<file path="src/rtl/write_back_if.sv">
// MEM/WB bundle into the write-back stage plus the register-file write
// port and stall it drives back toward decode and the upstream pipeline.
interface write_back_if #(
  parameter int DATA_W = 16,
  parameter int REG_AW = 3
);
  logic              inValid;
  logic              inRegWrite;
  logic              inMemToReg;
  logic              inOutEn;
  logic              inSwap;
  logic [REG_AW-1:0] inRdst;
  logic [REG_AW-1:0] inRsec;
  logic [DATA_W-1:0] aluResult;
  logic [DATA_W-1:0] memData;
  logic [DATA_W-1:0] secData;

  logic              regWrite;
  logic [REG_AW-1:0] Rdst;
  logic [DATA_W-1:0] writeData;
  logic              stall;

  modport master (
    output inValid, inRegWrite, inMemToReg, inOutEn, inSwap,
    output inRdst, inRsec, aluResult, memData, secData,
    input  regWrite, Rdst, writeData, stall
  );

  modport slave (
    input  inValid, inRegWrite, inMemToReg, inOutEn, inSwap,
    input  inRdst, inRsec, aluResult, memData, secData,
    output regWrite, Rdst, writeData, stall
  );
endinterface

</file>
<file path="src/rtl/write_back.sv">
// Final pipeline stage: registers the register-file write, the output port and
// the retire counter, and splits SWAP into two writes over one write port.
module write_back #(
  parameter int DATA_W = 16,
  parameter int REG_AW = 3,
  parameter int CNT_W  = 16
) (
  input  logic              clk,
  input  logic              rst,
  write_back_if.slave       bus,
  output logic [DATA_W-1:0] outPort,
  output logic [CNT_W-1:0]  retireCount
);

  typedef enum logic {IDLE, SWAP2} state_t;

  state_t            state, state_nx;
  logic [REG_AW-1:0] pend_dst, pend_dst_nx;
  logic [DATA_W-1:0] pend_data, pend_data_nx;
  logic              reg_write_nx;
  logic [REG_AW-1:0] rdst_nx;
  logic [DATA_W-1:0] write_data_nx;
  logic [DATA_W-1:0] out_port_nx;
  logic              stall_nx;
  logic [CNT_W-1:0]  retire_nx;
  logic [DATA_W-1:0] sel_data;

  assign sel_data = bus.inMemToReg ? bus.memData : bus.aluResult;

  always_ff @(posedge clk) begin
    if (rst) begin
      state         <= IDLE;
      pend_dst      <= '0;
      pend_data     <= '0;
      bus.regWrite  <= 1'b0;
      bus.Rdst      <= '0;
      bus.writeData <= '0;
      bus.stall     <= 1'b0;
      outPort       <= '0;
      retireCount   <= '0;
    end else begin
      state         <= state_nx;
      pend_dst      <= pend_dst_nx;
      pend_data     <= pend_data_nx;
      bus.regWrite  <= reg_write_nx;
      bus.Rdst      <= rdst_nx;
      bus.writeData <= write_data_nx;
      bus.stall     <= stall_nx;
      outPort       <= out_port_nx;
      retireCount   <= retire_nx;
    end
  end

  // SWAP retires only once its second write has been issued
  always_comb begin
    state_nx      = state;
    pend_dst_nx   = pend_dst;
    pend_data_nx  = pend_data;
    reg_write_nx  = 1'b0;
    rdst_nx       = bus.Rdst;
    write_data_nx = bus.writeData;
    out_port_nx   = outPort;
    stall_nx      = 1'b0;
    retire_nx     = retireCount;

    case (state)
      IDLE: begin
        if (bus.inValid) begin
          rdst_nx       = bus.inRdst;
          write_data_nx = sel_data;
          if (bus.inOutEn) out_port_nx = sel_data;
          if (bus.inSwap) begin
            reg_write_nx = 1'b1;
            pend_dst_nx  = bus.inRsec;
            pend_data_nx = bus.secData;
            stall_nx     = 1'b1;
            state_nx     = SWAP2;
          end else begin
            reg_write_nx = bus.inRegWrite;
            retire_nx    = retireCount + CNT_W'(1);
          end
        end
      end
      SWAP2: begin
        reg_write_nx  = 1'b1;
        rdst_nx       = pend_dst;
        write_data_nx = pend_data;
        retire_nx     = retireCount + CNT_W'(1);
        state_nx      = IDLE;
      end
      default: state_nx = IDLE;
    endcase
  end

endmodule

</file>
<file path="src/flat_wrapper.sv">
// flat-port wrapper written by rule: the top's interface ports become plain ports
module write_back_flat 
#(
  parameter int DATA_W = 16,
  parameter int REG_AW = 3,
  parameter int CNT_W  = 16
)
  (clk, rst, outPort, retireCount, bus_inValid, bus_inRegWrite, bus_inMemToReg, bus_inOutEn, bus_inSwap, bus_inRdst, bus_inRsec, bus_aluResult, bus_memData, bus_secData, bus_regWrite, bus_Rdst, bus_writeData, bus_stall);
  write_back_if #(.DATA_W(DATA_W), .REG_AW(REG_AW)) bus_i ();
  input  logic clk;
  input  logic rst;
  output logic [DATA_W-1:0] outPort;
  output logic [CNT_W-1:0] retireCount;
  input wire logic [$bits(bus_i.inValid)-1:0] bus_inValid;
  input wire logic [$bits(bus_i.inRegWrite)-1:0] bus_inRegWrite;
  input wire logic [$bits(bus_i.inMemToReg)-1:0] bus_inMemToReg;
  input wire logic [$bits(bus_i.inOutEn)-1:0] bus_inOutEn;
  input wire logic [$bits(bus_i.inSwap)-1:0] bus_inSwap;
  input wire logic [$bits(bus_i.inRdst)-1:0] bus_inRdst;
  input wire logic [$bits(bus_i.inRsec)-1:0] bus_inRsec;
  input wire logic [$bits(bus_i.aluResult)-1:0] bus_aluResult;
  input wire logic [$bits(bus_i.memData)-1:0] bus_memData;
  input wire logic [$bits(bus_i.secData)-1:0] bus_secData;
  output wire logic [$bits(bus_i.regWrite)-1:0] bus_regWrite;
  output wire logic [$bits(bus_i.Rdst)-1:0] bus_Rdst;
  output wire logic [$bits(bus_i.writeData)-1:0] bus_writeData;
  output wire logic [$bits(bus_i.stall)-1:0] bus_stall;
  assign bus_i.inValid = bus_inValid;
  assign bus_i.inRegWrite = bus_inRegWrite;
  assign bus_i.inMemToReg = bus_inMemToReg;
  assign bus_i.inOutEn = bus_inOutEn;
  assign bus_i.inSwap = bus_inSwap;
  assign bus_i.inRdst = bus_inRdst;
  assign bus_i.inRsec = bus_inRsec;
  assign bus_i.aluResult = bus_aluResult;
  assign bus_i.memData = bus_memData;
  assign bus_i.secData = bus_secData;
  assign bus_regWrite = bus_i.regWrite;
  assign bus_Rdst = bus_i.Rdst;
  assign bus_writeData = bus_i.writeData;
  assign bus_stall = bus_i.stall;
  write_back #(.DATA_W(DATA_W), .REG_AW(REG_AW), .CNT_W(CNT_W)) u_core (.clk(clk), .rst(rst), .bus(bus_i), .outPort(outPort), .retireCount(retireCount));
endmodule
</file>
<file path="config.mk">
export PLATFORM = ihp-sg13g2
export DESIGN_NAME = write_back_flat
export DESIGN_NICKNAME = d
export VERILOG_FILES = /design/src/rtl/write_back_if.sv /design/src/rtl/write_back.sv /design/src/flat_wrapper.sv
export SDC_FILE = /design/constraint.sdc
export NUM_CORES = 1
export LEC_CHECK = 0
export BUFFER_PORTS_ARGS = -buffer_cell sg13g2_buf_2
export CAP_MARGIN = 20
export CORE_MARGIN = 25
export CORE_UTILIZATION = 39
export CTS_BUF_LIST = sg13g2_buf_4 sg13g2_buf_8
export DETAILED_ROUTE_END_ITERATION = 16
export PLACE_DENSITY_LB_ADDON = 0.12
export SLEW_MARGIN = 15
export SYNTH_ARGS = -nofsm -noshare
export SYNTH_HDL_FRONTEND = slang
export SYNTH_SLANG_ARGS = --single-unit
</file>
<file path="constraint.sdc">
create_clock -name clk -period 1.38 [get_ports clk]
set_input_delay 0.414 -clock clk [delete_from_list [all_inputs] [get_ports clk]]
set_output_delay 0.414 -clock clk [all_outputs]
set_load 0.01 [all_outputs]
</file>
<file path="ihp-sg13g2_excerpts/config.mk">
# Some lines of ihp-sg13g2/config.mk
# A value set with ?= is a default, which the design's own settings replace.
export DONT_USE_CELLS += \
sg13g2_lgcp_1 \
sg13g2_sighold \
sg13g2_slgcp_1 \
sg13g2_dfrbp_2
export IO_PLACER_V ?= Metal2
export IO_PLACER_H ?= Metal3
export CORE_MARGIN ?= 17.5
export PLACE_DENSITY ?= 0.65
export MIN_ROUTING_LAYER    ?= Metal2
export MAX_ROUTING_LAYER    ?= Metal5
</file>
<file path="ihp-sg13g2_excerpts/tech.lef">
# Some lines of ihp-sg13g2/lef/sg13g2_tech.lef
LAYER Metal1
  TYPE ROUTING ;
  DIRECTION HORIZONTAL ;
  PITCH 0.42 ;
  WIDTH 0.16 ;
END Metal1
LAYER Metal2
  TYPE ROUTING ;
  DIRECTION VERTICAL ;
  PITCH 0.48 ;
  WIDTH 0.20 ;
END Metal2
LAYER Metal3
  TYPE ROUTING ;
  DIRECTION HORIZONTAL ;
  PITCH 0.42 ;
  WIDTH 0.20 ;
END Metal3
LAYER Metal4
  TYPE ROUTING ;
  DIRECTION VERTICAL ;
  PITCH 0.48 ;
  WIDTH 0.20 ;
END Metal4
LAYER Metal5
  TYPE ROUTING ;
  DIRECTION HORIZONTAL ;
  PITCH 0.42 ;
  WIDTH 0.20 ;
END Metal5
# Some lines of ihp-sg13g2/lef/sg13g2_stdcell.lef
SITE CoreSite
  CLASS CORE ;
  SIZE 0.48 BY 3.78 ;
END CoreSite
</file>
<file path="ihp-sg13g2_excerpts/setRC.tcl">
# Some lines of ihp-sg13g2/setRC.tcl
# Resistance in kohm and capacitance in pF, per um of wire. Final timing uses extracted values instead.
set_layer_rc -layer Metal2 -resistance 2.53519E-03 -capacitance 1.69121E-04
set_layer_rc -layer Metal3 -resistance 1.54329E-03 -capacitance 1.82832E-04
set_layer_rc -layer Metal4 -resistance 6.31424E-04 -capacitance 1.66454E-04
set_layer_rc -layer Metal5 -resistance 6.84051E-04 -capacitance 8.57431E-05
set_wire_rc -signal -resistance 2.07259E-03 -capacitance 1.73072E-04
set_wire_rc -clock -resistance 2.48603E-03 -capacitance 1.44812E-04
</file>
<file path="ihp-sg13g2_excerpts/cells.lib">
/* Parts of the Liberty data used for synthesis and timing (excerpt, values as in the source). It
   holds, for a selection of cell families, the type with the most total area after synthesis. It
   also covers part of the worst setup path after layout. Some of that path's arcs have their delay
   table, with only the index points near the path's slews and loads. Other cells, attributes and
   tables are omitted. */
/* ihp-sg13g2/lib/sg13g2_stdcell_typ_1p20V_25C.lib */
library (sg13g2_stdcell_typ_1p20V_25C) {
  delay_model : table_lookup;
  capacitive_load_unit (1,pf);
  leakage_power_unit : "1pW";
  time_unit : "1ns";
  voltage_unit : "1V";
  nom_temperature : 25;
  nom_voltage : 1.2;
  operating_conditions (sg13g2_stdcell_typ_1p20V_25C) {
    process : 1;
    temperature : 25;
    voltage : 1.2;
  }
  lu_table_template (TIMING_DELAY_7x7ds1) {
    variable_1 : input_net_transition;
    variable_2 : total_output_net_capacitance;
  }
  cell (sg13g2_buf_2) {
    area : 9.072;
    pin (X) {
      direction : "output";
      function : "A";
      max_capacitance : 0.6;
      timing () {
        related_pin : "A";
        timing_sense : positive_unate;
        timing_type : combinational;
        cell_rise (TIMING_DELAY_7x7ds1) {
          index_1 ("0.0186, 0.0966, 0.174");
          index_2 ("0.001, 0.0468, 0.078");
          values ( \
            "0.0560683, 0.126202, 0.169967", \
            "0.0935084, 0.164723, 0.20844", \
            "0.117733, 0.190429, 0.234213" \
          );
        }
      }
    }
    pin (A) {
      direction : "input";
      capacitance : 0.00261926;
      rise_capacitance : 0.002663;
      fall_capacitance : 0.00257552;
    }
  }
  cell (sg13g2_dfrbpq_1) {
    area : 48.9888;
    cell_leakage_power : 510.516;
    pin (Q) {
      direction : "output";
      function : "IQ";
      max_capacitance : 0.3;
      timing () {
        related_pin : "CLK";
        timing_sense : non_unate;
        timing_type : rising_edge;
        cell_rise (TIMING_DELAY_7x7ds1) {
          index_1 ("0.0186, 0.0966, 0.174");
          index_2 ("0.0234, 0.039");
          values ( \
            "0.221556, 0.264872", \
            "0.259702, 0.303134", \
            "0.28525, 0.328671" \
          );
        }
      }
    }
    pin (CLK) {
      direction : "input";
      capacitance : 0.00276968;
      rise_capacitance : 0.00296935;
      fall_capacitance : 0.00253673;
    }
    pin (D) {
      direction : "input";
      capacitance : 0.00141962;
      rise_capacitance : 0.00140953;
      fall_capacitance : 0.00142972;
    }
    pin (RESET_B) {
      direction : "input";
      capacitance : 0.00508666;
      rise_capacitance : 0.00509659;
      fall_capacitance : 0.00507838;
    }
    ff (IQ,IQN) {
      clear : "RESET_B'";
      clocked_on : "CLK";
      next_state : "D";
    }
  }
  cell (sg13g2_mux2_1) {
    area : 18.144;
    cell_leakage_power : 246.339;
    pin (X) {
      direction : "output";
      function : "(!S*A0)+(S*A1)";
      max_capacitance : 0.3;
    }
    pin (A0) {
      direction : "input";
      capacitance : 0.00278055;
      rise_capacitance : 0.00282301;
      fall_capacitance : 0.00273808;
    }
    pin (A1) {
      direction : "input";
      capacitance : 0.00288461;
      rise_capacitance : 0.0029269;
      fall_capacitance : 0.00284232;
    }
    pin (S) {
      direction : "input";
      capacitance : 0.00505031;
      rise_capacitance : 0.00509659;
      fall_capacitance : 0.00500403;
    }
  }
  cell (sg13g2_nand2_1) {
    area : 7.2576;
    cell_leakage_power : 81.2456;
    pin (Y) {
      direction : "output";
      function : "!(A*B)";
      max_capacitance : 0.3;
    }
    pin (A) {
      direction : "input";
      capacitance : 0.00288593;
      rise_capacitance : 0.00292764;
      fall_capacitance : 0.00284422;
    }
    pin (B) {
      direction : "input";
      capacitance : 0.00297812;
      rise_capacitance : 0.00309603;
      fall_capacitance : 0.0028602;
    }
  }
}
</file>
* The excerpt's cells in the synthesized netlist
Instances and area:
- dfrbpq_1 | number 72, area 3527.2 um^2
- mux2_1 | number 45, area 816.5 um^2
- nand2_1 | number 82, area 595.1 um^2
- buf_2 | number 7, area 63.5 um^2
- other types (19) | number 174, area 1502.3 um^2
- total | number 380, area 6504.6 um^2

* Slew, load and delay along the final worst setup path
With extracted wires. A load is pins plus wire; the timer also models wire resistance, so a delay can differ from the table's value at that load.
Launch: path type register -> output, clock arrival at the launching flip-flop 0.3276 ns
Arc by arc:
- dfrbpq_1 | pins CLK->Q, edge in and out rise->rise, wire delay to the input 0.0000 ns, input transition 0.0324 ns, output load 0.0310 pF, cell delay 0.2491 ns, arrival at the output 0.5767 ns
- buf_2 | pins A->X, edge in and out rise->rise, wire delay to the input 0.0004 ns, input transition 0.1312 ns, output load 0.0406 pF, cell delay 0.1660 ns, arrival at the output 0.7431 ns
- buf_2 | pins A->X, edge in and out rise->rise, wire delay to the input 0.0002 ns, input transition 0.0930 ns, output load 0.0135 pF, cell delay 0.1111 ns, arrival at the output 0.8545 ns
At the end point: data arrival time 0.8547 ns, data required time 0.9660 ns, setup slack 0.1113 ns

==> results.tsv <==
stage	metric	value	unit
status	status	finished, violations left	
status	failing checks	fanout limit	
global_route	GRT overflow	0	
worst_setup_path	WS Path Type	flip-flop to output pin	
min_path	hold crit path type	input pin to flip-flop	
sta	clock skew	0.00254	ns
sta	Final min period	1.27	ns
worst_setup_path	critical path launch point type	flip-flop	
routing	Initial DRC Count	123	
sta	Rel. slew slack	0.897	
sta	setup violators final	0	
routing	first drt pass iteration count	4	
synth	Synth cell types	23	
routing	via count	3016	
clock_tree	CTS sink cnt	72	
power_and_ir_drop	Leakage	0.500	uW
routing	vias per cell	5.00	
synth	post-synthesis sequential element count	72	
place	DP Worst Slack	-0.0344	ns
routing	wire length on Metal2	8.10	mm
synth	area leader, netlist	dfrbpq_1	
sta	Slew Viols, Final	0	
routing	Total Wirelength	14.6	mm
cells_and_area	share of layout cells above drive strength 1	0.237	
cells_and_area	multi-input logic area	2710	um^2
synth	Area contributors post-synth	dfrbpq_1, mux2_1, nand2_1	
place	PortBufs	113	
worst_setup_path	CP Capture Type	output pin	
worst_setup_path	crit path DAT	0.85	ns
place	dpl hpwl	12.2	mm
sta	smallest setup slack after layout	0.111	ns
floorplan	Die H	179	um
place	placed cells	578	
clock_tree	clock-pin slew on the worst setup and hold paths	0.03	ns
cells_and_area	number of antenna diodes	0	
routing	wire per inst	24.3	um
synth	YS warnings	1	
floorplan	die area	32100	um^2
global_route	Total GRT Usage	0.0624	
sta	Final period util	0.919	
sta	RSZ-0062 raised after global routing	no	
power_and_ir_drop	power density cells	563	nW/um^2
global_route	vias in the first global route	3221	
sta	Setup TNS	0	ns
worst_setup_path	worst-path fanout max	7	
synth	Gate Count Post-Synth	380	
routing	Metal3 routed WL	6.40	mm
cells_and_area	Area Growth Syn to Fin	32.4	%
cells_and_area	FILL cells	956	
routing	post-route DRC violation count	0	
sta	Highest Clock Rate	0.788	GHz
clock_tree	clock buffer depth	2	
floorplan	# rows	33	
cells_and_area	nets	658	
clock_tree	cts hold-fix bufs	0	
routing	DR WL Metal4	154	um
sta	Final Hold Slack	0.251	ns
place	GP Congestion	0.516	
sta	Worst-Margin Slew	0.259	ns
worst_setup_path	WP data required	0.97	ns
synth	share of the synthesized area in the top cell type	0.542	
floorplan	Tap Cells	0	
clock_tree	Clock Latency Late Sink	0.33	ns
clock_tree	TritonCTS clock tree	built	
floorplan	IO Pins	114	
cells_and_area	fin util	0.537	
sta	Final Hold Vio Count	0	
sta	max-fanout violation count	1	
synth	Mapped Area	6500	um^2
synth	register area share after synthesis	0.542	
synth	syn_area_per_cell	17.1	um^2
global_route	first-pass GRT wire length	21.8	mm
floorplan	Initial Utilization	0.405	
power_and_ir_drop	Max VDD drop	0.0105	V
global_route	largest net degree at the start of global routing	17	
job	Max-Cap Viols	0	
floorplan	Die X	179	um
clock_tree	root buffer cell	buf_4	
clock_tree	cts bufs inserted	17	
floorplan	core area	16000	um^2
routing	DRT antenna net count	0	
cells_and_area	storage element area	3530	um^2
clock_tree	H-tree Lvls	4	
cells_and_area	fin cells	603	
global_route	antenna violations before repair	0	
cells in the mapped netlist:
cell type / instances
inv_1: 6
and2_1: 3
nor2b_1: 9
nor3_1: 22
buf_2: 7
nor2b_2: 1
dfrbpq_1: 72
tiehi: 1
or3_1: 3
nor4_2: 1
nand3_1: 4
nor2_1: 47
mux2_1: 45
buf_1: 18
xnor2_1: 1
a21oi_1: 42
buf_4: 2
o21ai_1: 6
and4_1: 1
nor4_1: 5
nand4_1: 1
nand2_1: 82
xor2_1: 1
placed cells by master, fill, tap and decap left out, drive strengths merged, types with 3 or more instances in the layout:
cell / count
a21oi: 42
and2: 3
buf: 171
dfrbpq: 72
inv: 14
mux2: 45
nand2: 82
nand3: 4
nor2: 47
nor2b: 10
nor3: 22
nor4: 6
o21ai: 6
or3: 3
tiehi: 72
report_power, final:
| group | internal, uW | switching, uW |
|---|---|---|
| clock | 890 | 574 |
| sequential | 2940 | 32.4 |
| combinational | 200 | 211 |
| total | 4030 | 818 |
what timing repair did:
item | 4_1_cts | 5_1_grt
hold endpoints to repair | 0 | 0
gates resized for setup | 0 | 1
endpoints found under the setup margin | 0 | 1
setup buffers | 0 | 0
metal layers:
layer	vias up	track usage	part of all wire
Metal1	1701	-	-
Metal2	1297	0.155	0.55
Metal3	18	0.0997	0.44
Metal4	0	0.00128	0.011
Metal5	-	0	0
path summary, 6_finish.rpt:
| kind | slack [ns] | endpoint | startpoint | cells after the start |
|---|---|---|---|---|
| worst max-delay path | 0.11 | bus_stall | u_core.state$_SDFF_PP0_ | 2 |
| worst min-delay path | 0.25 | u_core.pend_data[11]$_SDFFE_PP0P_ | bus_secData[11] | 3 |
| worst max register to register | 0.19 | u_core.retireCount[15]$_SDFFE_PP0P_ | u_core.retireCount[5]$_SDFFE_PP0P_ | 4 |
| worst min register to register | 0.29 | u_core.bus.writeData[14]$_SDFFE_PP0P_ | u_core.pend_data[14]$_SDFFE_PP0P_ | 2 |
metrics by stage:
| stage | power [uW] | cell area (um^2) |
|---|---|---|
| after floorplan | 3220 | 7020 |
| after global placement | 3410 | 8180 |
| final | 4850 | 8610 |
| after detailed placement | 3420 | 8180 |
| after CTS | 4890 | 8610 |
| after global routing | 5030 | 8610 |
final cells by class:
| class | count | area share |
|---|---|---|
| timing repair buffer | 154 | 0.160 |
| clock buffer | 17 | 0.0455 |
| multi-input combinational | 274 | 0.315 |
| clock inverter | 8 | 0.00505 |
| inverter | 6 | 0.00379 |
| sequential | 72 | 0.409 |
| tie | 72 | 0.0607 |
logic make-up (layout without fill, tap and decap cells):
kind of cell	count (synthesis)	in the layout	share of synthesized area
AO/OA/AOI/OAI	48	48	0.0669
XOR/XNOR	2	2	0.00446
buffers and inverters	33	185	0.0393
flip-flops	72	72	0.542
multiplexers	45	45	0.126
other	1	72	0.00112
AND/OR/NAND/NOR	179	179	0.220
state kept, by name (all words and copies together) (netlist names):
signal	count
u_core.retireCount	16
u_core.outPort	16
u_core.pend_data	16
u_core.pend_dst	3
u_core.bus.writeData	16
u_core.state	1
u_core.bus.Rdst	3
u_core.bus.regWrite	1
critical path: stages (launching register included):
cell and delay, ns:
dfrbpq_1 0.25, buf_2 0.17, buf_2 0.11
Note: power is estimated with default switching activity, not from simulation.
